[src/rtl/instruction_encoder.sv]
// RV64I instruction encoder: packs R/LD/SD/BEQ field bundles into machine words
// and streams them with word addresses to an instruction memory writer.
module instruction_encoder #(
    parameter int MEM_WORDS = 32
) (
    input  logic        clock,
    input  logic        reset,
    input  logic        start,
    input  logic        inValid,
    output logic        inReady,
    input  logic [1:0]  instrClass,
    input  logic [6:0]  funct7,
    input  logic [2:0]  funct3,
    input  logic [4:0]  rd,
    input  logic [4:0]  rs1,
    input  logic [4:0]  rs2,
    input  logic [12:0] immediate,
    output logic        outValid,
    input  logic        outReady,
    output logic [31:0] outInstruction,
    output logic [31:0] outAddress,
    output logic        done,
    output logic        error
);

    // One extra bit so the index can reach MEM_WORDS in FULL
    localparam int IW = $clog2(MEM_WORDS + 1);

    typedef enum logic [1:0] {
        IDLE,
        ACCEPT,
        HOLD,
        FULL
    } state_t;

    state_t        state_q;
    logic [IW-1:0] idx_q;
    logic          in_ready_q;
    logic          out_valid_q;
    logic [31:0]   instr_q;
    logic [31:0]   addr_q;
    logic          done_q;
    logic          error_q;

    logic [31:0]   enc_d;
    logic          illegal_d;
    logic [IW-1:0] idx_inc_d;
    logic [31:0]   addr_d;

    always_comb begin
        enc_d     = '0;
        illegal_d = 1'b0;
        case (instrClass)
            2'b00: enc_d = {funct7, rs2, rs1, funct3, rd, 7'b0110011};
            2'b01: begin
                enc_d     = {immediate[11:0], rs1, 3'b011, rd, 7'b0000011};
                illegal_d = immediate[12] ^ immediate[11];
            end
            2'b10: begin
                enc_d     = {immediate[11:5], rs2, rs1, 3'b011,
                             immediate[4:0], 7'b0100011};
                illegal_d = immediate[12] ^ immediate[11];
            end
            default: begin
                enc_d     = {immediate[12], immediate[10:5], rs2, rs1, 3'b000,
                             immediate[4:1], immediate[11], 7'b1100011};
                illegal_d = immediate[0];
            end
        endcase
        idx_inc_d = idx_q + 1'b1;
        addr_d    = 32'({idx_q, 2'b00});
    end

    always_ff @(posedge clock or posedge reset) begin
        if (reset) begin
            state_q     <= IDLE;
            idx_q       <= '0;
            in_ready_q  <= 1'b0;
            out_valid_q <= 1'b0;
            instr_q     <= '0;
            addr_q      <= '0;
            done_q      <= 1'b0;
            error_q     <= 1'b0;
        end else if (start) begin
            state_q     <= ACCEPT;
            idx_q       <= '0;
            in_ready_q  <= 1'b1;
            out_valid_q <= 1'b0;
            done_q      <= 1'b0;
            error_q     <= 1'b0;
        end else begin
            case (state_q)
                ACCEPT: begin
                    if (inValid) begin
                        instr_q     <= enc_d;
                        addr_q      <= addr_d;
                        error_q     <= error_q | illegal_d;
                        state_q     <= HOLD;
                        in_ready_q  <= 1'b0;
                        out_valid_q <= 1'b1;
                    end
                end
                HOLD: begin
                    if (outReady) begin
                        out_valid_q <= 1'b0;
                        idx_q       <= idx_inc_d;
                        if (idx_inc_d == IW'(MEM_WORDS)) begin
                            state_q <= FULL;
                            done_q  <= 1'b1;
                        end else begin
                            state_q    <= ACCEPT;
                            in_ready_q <= 1'b1;
                        end
                    end
                end
                IDLE, FULL: ;
                default: state_q <= IDLE;
            endcase
        end
    end

    assign inReady        = in_ready_q;
    assign outValid       = out_valid_q;
    assign outInstruction = instr_q;
    assign outAddress     = addr_q;
    assign done           = done_q;
    assign error          = error_q;

endmodule

[config.mk]
export PLATFORM = ihp-sg13g2
export DESIGN_NAME = instruction_encoder
export DESIGN_NICKNAME = d
export VERILOG_FILES = /design/src/rtl/instruction_encoder.sv
export SDC_FILE = /design/constraint.sdc
export NUM_CORES = 1
export LEC_CHECK = 0
export BUFFER_PORTS_ARGS = -buffer_cell sg13g2_buf_4
export CAP_MARGIN = 25
export CORE_UTILIZATION = 40
export CTS_CLUSTER_SIZE = 6
export DETAILED_ROUTE_END_ITERATION = 7
export GPL_TIMING_DRIVEN = 0
export HOLD_SLACK_MARGIN = 0.02
export PLACE_DENSITY_LB_ADDON = 0.05
export SLEW_MARGIN = 20
export SYNTH_ARGS = -nofsm -noshare
export SYNTH_HDL_FRONTEND = slang
export SYNTH_SLANG_ARGS = --single-unit
[constraint.sdc]
create_clock -name clock -period 1.4 [get_ports clock]
set_input_delay 0.35 -clock clock [delete_from_list [all_inputs] [get_ports clock]]
set_output_delay 0.35 -clock clock [all_outputs]
set_load 0.02 [all_outputs]
== After elaboration in Yosys (flattened, before gate mapping) ==
Index checks and enable logic that the tools add are counted.

* Logic and storage cells: 60
* Output and inout bits: 68
* Flip-flop bits (word level): 50

* Multiplexer cells: 26
* Add/sub/neg operators: 1
* Reduce and logical (&&, ||, !) cells: 14
* Equality and inequality tests: 8
* Bitwise gates (word level): 3

{| class="wikitable"
|+ Operator list
! cell !! count
|-
| $pmux W32 S3 || 1
|-
| $mux W6 || 3
|-
| $mux W1 || 14
|-
| $reduce_bool A2 Y1 || 5
|-
| $ne A3 B3 Y1 const B || 3
|-
| $reduce_and A3 Y1 || 3
|-
| $mux W2 || 4
|-
| $add A6 B1 Y6 const B || 1
|-
| $eq A6 B6 Y1 const B || 1
|-
| $pmux W1 S2 || 3
|-
| $eq A2 B1 Y1 const B || 2
|-
| $eq A2 B2 Y1 const B || 2
|-
| $pmux W2 S2 || 1
|-
| $reduce_and A2 Y1 || 2
|-
| $reduce_and A4 Y1 || 1
|-
| $reduce_bool A3 Y1 || 1
|-
| $logic_not A2 Y1 || 1
|-
| $reduce_or A2 Y1 || 1
|-
| $not A1 Y1 || 1
|-
| $or A1 B1 Y1 || 1
|-
| $xor A1 B1 Y1 || 1
|}

== Logic depth before layout (Yosys ltp) ==
Gate-level depths: netlist of the first run.

* Word-level depth: 7
* Mapped depth: 6
* Depth with buffers taken out: 4

== Worst setup path before layout of the first run ==
No wires, ideal clock.

* Path type: input port to flip-flop
* From: input inValid
* To: register instr_q[11] (netlist: outInstruction[11])
* Path slack: 0.385 ns
* Buffers on the path: 2
* Arrival: 0.892 ns
* Cell stages on the path: 6
* Required time: 1.277 ns
* Library setup time: 0.123 ns
* Path through: nand3b_1 > nand2b_1 > buf_4 > buf_4 > nand2_1 > o21ai_1

* Word-level cells in the longest chain between the ends: 1

{| class="wikitable"
|+ Ends and longest elaborated chain
! element !! line !! source
|-
| start: declaration || 9 || <nowiki>input logic inValid,</nowiki>
|-
| $reduce_and A3 Y1 (no source line) || - ||
|-
| end signal: assignment || 95 || <nowiki>instr_q <= enc_d;</nowiki>
|-
| end: declaration || 40 || <nowiki>logic [31:0] instr_q;</nowiki>
|}

Every way passes these cells.
A chain may end at the register's enable or synchronous reset.

== Final worst setup path of the first run ==
* From: register state_q[0]
* To: register instr_q[26] (netlist: outInstruction[26])

* Word-level cells in the longest chain between the ends: 2

{| class="wikitable"
|+ Ends and longest elaborated chain
! element !! line !! source
|-
| start: declaration || 36 || <nowiki>state_t state_q;</nowiki>
|-
| start signal: assignment || 76 || <nowiki>state_q <= IDLE;</nowiki>
|-
| start signal: assignment || 85 || <nowiki>state_q <= ACCEPT;</nowiki>
|-
| start signal: assignment || 98 || <nowiki>state_q <= HOLD;</nowiki>
|-
| $eq A2 B1 Y1 || 92 || <nowiki>case (state_q)</nowiki>
|-
| $reduce_and A3 Y1 (no source line) || - ||
|}

Every way passes these cells.

==> impl_metrics.py, run 1 <==
metrics = {
    "synthesis": {
        "synthDistinctLibCells": 23,
        "syn_avg_cell_area_um2": 16.6,
        "ys_ff_latch": 47,
        "yosys_warnings": 1,
        "netlist_area_um2": 4130,
        "ys_seq_area_share_pct": 55.7,
        "synth_cells": 249,
    },
    "floorplanning": {
        "boundaryPins": 113,
        "die_area_um2": 18700,
        "core_area_um2": 9950,
        "num_rows": 26,
        "fp.dieH_um": 137,
        "tap_cells": 0,
        "dieWidth_um": 137,
        "initial_core_util_pct": 41.5,
    },
    "timing": {
        "grt_setup_unrepaired": "no",
        "fmax_mhz": 792,
        "drv_fanout": 0,
        "finalClockSkew_ns": 0.00448,
        "final.period_utilization_pct": 90.2,
        "finalHoldViolCount": 0,
        "drv_slew": 0,
        "tightest_slew_ns": 0.259,
        "relSlewSlack_pct": 89.7,
        "finalSetupViolCount": 0,
        "fin_crit_ns": 1.26,
    },
    "cells_and_area": {
        "syn2layout_area_growth_pct": 41.3,
        "final_util_pct": 58.6,
        "drive_gt1_share_pct": 27.4,
        "multiInputGateArea_um2": 1410,
        "finalInstanceArea_um2": 5840,
        "diodes": 0,
        "regArea_um2": 2300,
        "final_nets": 437,
        "nFillCells": 570,
    },
    "cts": {
        "clkSlewWorstSetupHoldPaths_ns": 0.05,
        "clkLatencyLatePin_ns": 0.23,
        "root_buffer": "buf_4",
        "cts_max_path_buffers": 2,
        "htreeDepth": 3,
        "cts_tree": "done",
        "cts_buffers": 9,
        "numClockSinks": 47,
    },
    "route": {
        "first_iter_violations": 93,
        "drtPass1Iterations": 4,
        "dr_total_vias": 1956,
        "antenna_left": 0,
        "viasPerCell": 5.00,
        "wl_um": 9590,
        "drc": 0,
        "avgRoutedWirePerCell_um": 24.5,
    },
    "job": {
        "cap_violations": 0,
    },
    "setup_path": {
        "endpoint_kind": "flop",
        "critical_path_required_ns": 1.50,
        "start_kind": "flop",
        "path_class": "flop to flop",
        "critPathMaxFanout": 8,
        "cp.arrival_ns": 1.36,
    },
    "grt": {
        "grt_pass1_wl_um": 14400,
        "grt-ovfl-total": 0,
        "first_global_vias": 2136,
        "grt_antenna_before_repair": 0,
        "grt_util_all_layers_pct": 7.29,
        "grt_max_degree": 9,
    },
    "placement": {
        "dp_hpwl_um": 8030,
        "io_buffers": 83,
        "place_area_um2": 5680,
        "gp_congestion": 0.507,
    },
    "min_path": {
        "min_path_type": "flop to flop",
    },
    "pwr": {
        "peakVddDrop_mv": 3.76,
        "p_leak_nw": 292,
        "power-per-cell-area_nw_per_um2": 574,
    },
    "run_status": {
        "outcome": "finished, final reports clean",
    },
}
[logic make-up after synthesis]
logic type             synth area share, %
AND/OR/NAND/NOR                       15.6
flip-flops                            55.7
other                                0.176
multiplexers                          3.51
XOR/XNOR                              2.46
AO/OA/AOI/OAI                         12.5
buffers and inverters                 10.0
[layout by cell type (no fill, tap or decap), drive strengths merged]
master / synthesis / final
a21o: 1 / 1
a21oi: 19 / 19
a221oi: 1 / 1
and2: 11 / 11
buf: 41 / 155
dfrbpq: 47 / 47
inv: 10 / 11
mux2: 8 / 8
nand2: 31 / 31
nand2b: 4 / 4
nand3: 4 / 4
nand3b: 2 / 2
nor2: 15 / 15
nor2b: 6 / 6
nor3: 5 / 5
o21ai: 35 / 35
or2: 1 / 1
tielo: 1 / 28
xnor2: 7 / 7
[registers in the layout (all words and copies together), names as in the netlist]
register / count
idx_q: 6
outValid: 1
done: 1
error: 1
inReady: 1
state_q: 2
outInstruction: 29
outAddress: 6
[what timing repair did]
item,in CTS,in global routing
endpoints found under the setup margin,17,15
setup buffers,0,1
pin swaps,0,1
gates resized for setup,1,4
hold buffers,0,0
gates cloned,0,0
[metrics by stage]
stage	hold slack [ns]	setup WS, ns	total power [W]	std cells	setup TNS (ns)
3_5_place_dp	0.279	-0.199	0.00286	380	-3.96
6_report	0.287	0.138	0.00335	391	0
2_1_floorplan	0.279	0.0210	0.00247	276	0
3_3_place_gp	0.275	-0.408	0.00283	359	-18.58
4_1_cts	0.278	0.0665	0.00338	390	0
5_1_grt	0.271	0.0429	0.00350	391	0
[worst paths after layout]
path	cells after the start	startpoint	endpoint	slack (ns)
max	7	state_q[0]	outInstruction[26]	0.14
min	2	outInstruction[4]	outInstruction[4]	0.29
max reg2reg	7	state_q[0]	outInstruction[26]	0.14
min reg2reg	2	outInstruction[4]	outInstruction[4]	0.29
max in group asynchronous	4	reset	idx_q[4]	0.55
min in group asynchronous	3	reset	outInstruction[30]	0.52
[Yosys cell counts, drive strengths merged]
| master | number | share of area (%) |
|---|---|---|
| dfrbpq | 47 | 56 |
| buf | 41 | 8.7 |
| o21ai | 35 | 7.7 |
| nand2 | 31 | 5.4 |
| a21oi | 19 | 4.2 |
| nor2 | 15 | 2.7 |
| and2 | 11 | 2.4 |
| inv | 10 | 1.3 |
| mux2 | 8 | 3.5 |
| xnor2 | 7 | 2.5 |
| nor2b | 6 | 1.3 |
| nor3 | 5 | 1.1 |
| nand2b | 4 | 0.88 |
| nand3 | 4 | 0.88 |
| nand3b | 2 | 0.61 |
| a21o | 1 | 0.31 |
| a221oi | 1 | 0.35 |
| or2 | 1 | 0.22 |
| tielo | 1 | 0.18 |
[final cells by class]
type / instances / area share (%)
plain buffers: 41 / 6.15
clock buffers: 9 / 2.24
clock inverters: 1 / 0.0933
inverters: 10 / 0.933
multi-input cells: 150 / 24.1
flip-flops and latches: 47 / 39.4
tie cells: 28 / 3.48
repair buffers: 105 / 23.5
[report_power, final]
part           switching, W  total [W]  internal [W]
Sequential        0.0000683    0.00213       0.00206
Clock              0.000284   0.000522      0.000238
Combinational      0.000347   0.000700      0.000353
Total              0.000699    0.00335       0.00265
[layer usage]
| metal | up-vias | global-route usage, % | wire, um |
|---|---|---|---|
| Metal5 | - | 0 | 0 |
| Metal2 | 859 | 18.6 | 5170 |
| Metal3 | 10 | 11.4 | 4350 |
| Metal4 | 0 | 0 | 70 |
| Metal1 | 1087 | - | - |
[critical path, stage by stage, from the launching register on]
cell,delay (ns)
dfrbpq_1,0.23
nand3b_1,0.18
nand2b_1,0.14
buf_4,0.09
buf_2,0.14
buf_8,0.11
buf_2,0.12
o21ai_1,0.11
(Power assumes the default switching activity.)
==> run 2: changes to the inputs <==
--- a/config.mk
+++ b/config.mk
@@ -13,6 +13,7 @@
 export GPL_TIMING_DRIVEN = 0
 export HOLD_SLACK_MARGIN = 0.02
 export PLACE_DENSITY_LB_ADDON = 0.05
+export REMOVE_ABC_BUFFERS = 1
 export SLEW_MARGIN = 20
 export SYNTH_ARGS = -nofsm -noshare
 export SYNTH_HDL_FRONTEND = slang
==> run 2 against run 1 <==
Compared with the run above: non-clock buffer count down 35; total power down 0.84%; clock skew about the same; via count down 8.0%; critical endpoint is now outAddress[7]; critical path type is now input pin to flop.
==> impl_metrics.py, run 2 (same netlist as run 1, synthesis figures left out) <==
metrics = {
    "cts": {
        "htreeDepth": 3,
        "numClockSinks": 47,
        "cts_buffers": 9,
        "clkSlewWorstSetupHoldPaths_ns": 0.05,
        "clkLatencyLatePin_ns": 0.24,
        "cts_max_path_buffers": 2,
        "cts_tree": "done",
        "root_buffer": "buf_4",
    },
    "pwr": {
        "power.switching_w": 0.000695,
        "seqPwrFrac_pct": 64.0,
        "power-per-cell-area_nw_per_um2": 601,
        "comb_power_share_pct": 20.0,
        "p_sw_share_pct": 20.9,
        "internal-power_w": 0.00263,
        "finalPower_w": 0.00332,
        "clock_power_share_pct": 16.1,
        "p_leak_nw": 307,
        "peakVddDrop_mv": 7.25,
    },
    "timing": {
        "fin_crit_ns": 1.27,
        "tightest_slew_ns": 0.299,
        "final.period_utilization_pct": 90.5,
        "drv_slew": 0,
        "layout_setup_ws_ns": 0.132,
        "relSlewSlack_pct": 88.1,
        "finalSetupViolCount": 0,
        "setup_tns_ns": 0,
        "finalClockSkew_ns": 0.00398,
        "drv_fanout": 0,
        "grt_setup_unrepaired": "no",
        "finalHoldViolCount": 0,
        "fmax_mhz": 789,
    },
    "route": {
        "avgRoutedWirePerCell_um": 25.3,
        "viasPerCell": 5.06,
        "drtPass1Iterations": 4,
        "wl_metal3_um": 4240,
        "wl_um": 9020,
        "dr_total_vias": 1800,
        "antenna_left": 0,
        "drc": 0,
        "metal2_length_um": 4760,
        "metal4_length_um": 13,
        "first_iter_violations": 77,
    },
    "grt": {
        "grtUsagemetal2_pct": 17.4,
        "first_global_vias": 1988,
        "grt_antenna_before_repair": 0,
        "grt_util_metal4_pct": 0,
        "metal3_usage_pct": 10.8,
        "grt.busiest_layer": "Metal2",
        "grt_max_degree": 9,
        "grt_pass1_wl_um": 13600,
        "grt_util_all_layers_pct": 6.86,
        "grt-ovfl-total": 0,
    },
    "cells_and_area": {
        "final_nets": 402,
        "largest_reg_flops": 29,
        "syn2layout_area_growth_pct": 33.9,
        "final_common_cell": "buf_4",
        "diodes": 0,
        "final_cell_mix": "buf_4 (93), dfrbpq_1 (47), o21ai_1 (35)",
        "finalInstanceArea_um2": 5530,
        "drive_gt1_share_pct": 28.1,
        "fin_cells": 356,
    },
    "setup_path": {
        "timing.rr.start": "state_q[1]",
        "endpoint_kind": "flop",
        "startpoint": "start",
        "start_kind": "input pin",
        "cp.arrival_ns": 1.37,
        "critical_path_required_ns": 1.50,
        "path_class": "input pin to flop",
        "critPathMaxFanout": 8,
    },
    "floorplanning": {
        "die_area_um2": 18700,
        "boundaryPins": 113,
        "fp.dieH_um": 137,
        "tap_cells": 0,
        "num_rows": 26,
        "dieWidth_um": 137,
        "initial_core_util_pct": 41.5,
        "core_area_um2": 9950,
    },
    "placement": {
        "dp_hpwl_um": 7320,
        "pre_cts_slack_ns": -0.407,
        "io_buffers": 84,
        "dp.cells": 345,
        "place_area_um2": 5380,
        "gp_congestion": 0.524,
    },
    "job": {
        "cap_violations": 0,
    },
    "min_path": {
        "min_path_type": "input pin to flop",
        "hold_start": "funct3[2]",
    },
    "run_status": {
        "outcome": "finished, final reports clean",
    },
}
## run 2: worst max-delay path, cell delays in order
cell and delay [ns]:
buf_4 0.07, buf_2 0.13, inv_1 0.09, nand2b_1 0.05, buf_1 0.12, buf_2 0.17
buf_2 0.15, buf_2 0.15, nand2_1 0.07, o21ai_1 0.04
## run 2: area by class of cell
type                       instances  area, um^2
multi-input combinational        150        1410
clock buffer                       9         131
inverter                          10        54.4
tie                               28         203
fill                             587        4420
sequential                        47        2300
clock inverter                     1        5.44
timing repair buffer             111        1430
## run 2: path summary, 6_finish.rpt
kind / end / slack (ns) / depth (start not counted)
worst max-delay path: outAddress[7] / 0.13 / 10
worst min-delay path: outInstruction[14] / 0.28 / 3
worst max register to register: outAddress[7] / 0.20 / 8
worst min register to register: outInstruction[11] / 0.29 / 2
max in group asynchronous: outAddress[7] / 0.52 / 4
min in group asynchronous: outInstruction[4] / 0.56 / 3
## run 2: through the flow
step / hold slack, ns / util, %
final: 0.278 / 55.6
after global routing: 0.264 / 55.6
after floorplan: 0.279 / -
after global placement: 0.274 / 52.1
after detailed placement: 0.278 / 54.0
after CTS: 0.269 / 55.4
## run 2: power groups by stage
stage	sequential, W	clock [W]	combinational (W)
global route	0.00214	0.000613	0.000723
floorplan	0.00225	0	0.000186
CTS	0.00213	0.000558	0.000671
detailed placement	0.00215	0	0.000669
finish	0.00213	0.000533	0.000664
global placement	0.00215	0	0.000648
## run 2: layer usage
layer	up-vias	share of wire, %
Metal5	-	0
Metal4	0	0.14
Metal3	2	47
Metal2	785	53
Metal1	1013	-
## run 2: what timing repair did
action                                  4_1_cts  5_1_grt
pin swaps                                     0        1
hold buffers                                  0        0
setup buffers                                 0        1
gates resized for setup                       3        3
endpoints found under the setup margin        7       14
==> run 3: changes to the inputs <==
--- a/config.mk
+++ b/config.mk
@@ -7,7 +7,9 @@
 export LEC_CHECK = 0
 export BUFFER_PORTS_ARGS = -buffer_cell sg13g2_buf_4
 export CAP_MARGIN = 25
-export CORE_UTILIZATION = 40
+export CELL_PAD_IN_SITES_DETAIL_PLACEMENT = 2
+export CELL_PAD_IN_SITES_GLOBAL_PLACEMENT = 2
+export CORE_UTILIZATION = 27
 export CTS_CLUSTER_SIZE = 6
 export DETAILED_ROUTE_END_ITERATION = 7
 export GPL_TIMING_DRIVEN = 0
==> run 3 against run 2 <==
Compared with the run above: design area decreased by 0.33%; wire length increased by 14%; fmax decreased by 1.3%; via count increased by 2.4%; sequential cell count unchanged; count of clock-buffer cells in the layout unchanged; clock skew increased by 0.0031 ns; sequential power about the same; first-iteration DRC count unchanged; setup slack got worse by 0.016 ns; cell count decreased by 0.56%; register-to-register slack got worse by 0.04 ns.
==> impl_metrics.py, run 3 (same netlist as run 1, synthesis figures left out) <==
metrics = {
    "setup_path": {
        "critPathMaxFanout": 8,
        "reg2reg_depth": 6,
        "crit_chain": "buf_4 > buf_1 > inv_1 > nand2b_1 > buf_1 > buf_2 > buf_2 > mux2_1",
        "startpoint": "start",
        "critPathTopFamily": "buffers and inverters",
        "endpoint_kind": "flop",
        "critical_path_required_ns": 1.52,
        "regToRegSetupSlack_ns": 0.16,
        "worst-path-buf-inv": 6,
        "timing.rr.start": "state_q[0]",
        "worstReg2RegEnd": "outAddress[4]",
        "path_class": "input pin to flop",
        "critPathMaxStageDelay_ns": 0.18,
        "start_kind": "input pin",
        "cp.arrival_ns": 1.40,
        "cp_slowest_cell": "buf_1",
    },
    "route": {
        "viasPerCell": 5.21,
        "avgRoutedWirePerCell_um": 29.0,
        "drtPass1Iterations": 2,
        "wl_um": 10300,
        "drc": 0,
        "dr_total_vias": 1844,
        "antenna_left": 0,
        "first_iter_violations": 77,
    },
    "floorplanning": {
        "tap_cells": 0,
        "num_rows": 32,
        "dieWidth_um": 159,
        "boundaryPins": 113,
        "die_area_um2": 25200,
        "fp.dieH_um": 159,
        "initial_core_util_pct": 27.7,
        "core_area_um2": 14900,
    },
    "timing": {
        "final.period_utilization_pct": 91.7,
        "finalSetupViolCount": 0,
        "drv_slew": 0,
        "tightest_slew_ns": 0.306,
        "fin_crit_ns": 1.28,
        "finalHoldViolCount": 0,
        "fmax_mhz": 779,
        "fin_hold_ws_ns": 0.284,
        "grt_setup_unrepaired": "no",
        "drv_fanout": 0,
        "finalClockSkew_ns": 0.00713,
        "relSlewSlack_pct": 87.8,
    },
    "placement": {
        "dp_hpwl_um": 8270,
        "place_area_um2": 5370,
        "io_buffers": 84,
        "gp_congestion": 0.529,
    },
    "grt": {
        "grt_antenna_before_repair": 0,
        "grt_max_degree": 9,
        "first_global_vias": 2165,
        "grt_pass1_wl_um": 15600,
        "grt-ovfl-total": 0,
        "grt_util_all_layers_pct": 5.63,
    },
    "pwr": {
        "p_leak_nw": 612,
        "power-per-cell-area_nw_per_um2": 607,
        "peakVddDrop_mv": 6.36,
    },
    "cts": {
        "clkLatencyLatePin_ns": 0.24,
        "cts_setup_buffers": 0,
        "root_buffer": "buf_4",
        "cts_max_path_buffers": 2,
        "clkSlewWorstSetupHoldPaths_ns": 0.05,
        "cts_tree": "done",
        "htreeDepth": 3,
        "cts_buffers": 9,
        "numClockSinks": 47,
    },
    "cells_and_area": {
        "drive_gt1_share_pct": 27.7,
        "final_common_cell": "buf_4",
        "syn2layout_area_growth_pct": 33.4,
        "largest_reg_flops": 29,
        "finalInstanceArea_um2": 5510,
        "diodes": 0,
        "final_cell_mix": "buf_4 (93), dfrbpq_1 (47), o21ai_1 (35)",
        "final_nets": 400,
    },
    "min_path": {
        "hold_end": "outInstruction[14]",
        "hold_start": "funct3[2]",
        "min_path_type": "input pin to flop",
        "holdPathStages": 3,
    },
    "job": {
        "cap_violations": 0,
    },
    "run_status": {
        "outcome": "finished, final reports clean",
    },
}
## run 3: power breakdown
part	switching [W]	internal [W]
clock network	0.000316	0.000239
logic	0.000336	0.000327
registers	0.0000672	0.00206
## run 3: final cells by class
class | instances | area [um^2]
Timing Repair Buffer | 109 | 1410
Multi-Input combinational cell | 150 | 1410
Clock inverter | 1 | 5.44
Clock buffer | 9 | 131
Inverter | 10 | 54.4
Sequential cell | 47 | 2300
Fill cell | 1020 | 9410
Tie cell | 28 | 203
## run 3: routing by layer
layer / track usage (%) / vias up / wire length, um
Metal3: 9.80 / 2 / 4950
Metal1: - / 1009 / -
Metal2: 13.1 / 833 / 5310
Metal4: 0 / 0 / 1
Metal5: 0 / - / 0
## run 3: worst reg2reg max path, stage delays in order (launching register included)
cell and delay (ns):
dfrbpq_1 0.22, nand3b_1 0.20, nand2b_1 0.13, buf_1 0.12
buf_2 0.15, buf_2 0.15, mux2_1 0.15
## run 3: stage by stage
stage	TNS (ns)	total power (W)	utilization (%)	std cells	worst slack, ns
floorplan	-8.19	0.00244	-	235	-0.306
global placement	-49.89	0.00281	34.8	319	-0.953
detailed placement	-4.69	0.00283	36.0	344	-0.310
CTS	0	0.00340	36.9	354	0.0239
global route	0	0.00351	36.9	354	0.0120
finish	0	0.00335	36.9	354	0.116
## run 3: worst max-delay path by stage
stage                             end  slack (ns)  depth (start not counted)
detailed placement      outAddress[4]       -0.31                          8
finish                  outAddress[6]        0.12                          8
global placement        outAddress[7]       -0.95                          4
CTS                     outAddress[4]        0.02                          8
global route        outInstruction[6]        0.01                          9
floorplan               outAddress[4]       -0.31                          3
## run 3: what timing repair did
item | in CTS | in global routing
resized for setup | 1 | 3
gates cloned | 0 | 0
pin swaps | 0 | 0
setup endpoints to repair | 5 | 18
hold buffers | 0 | 0
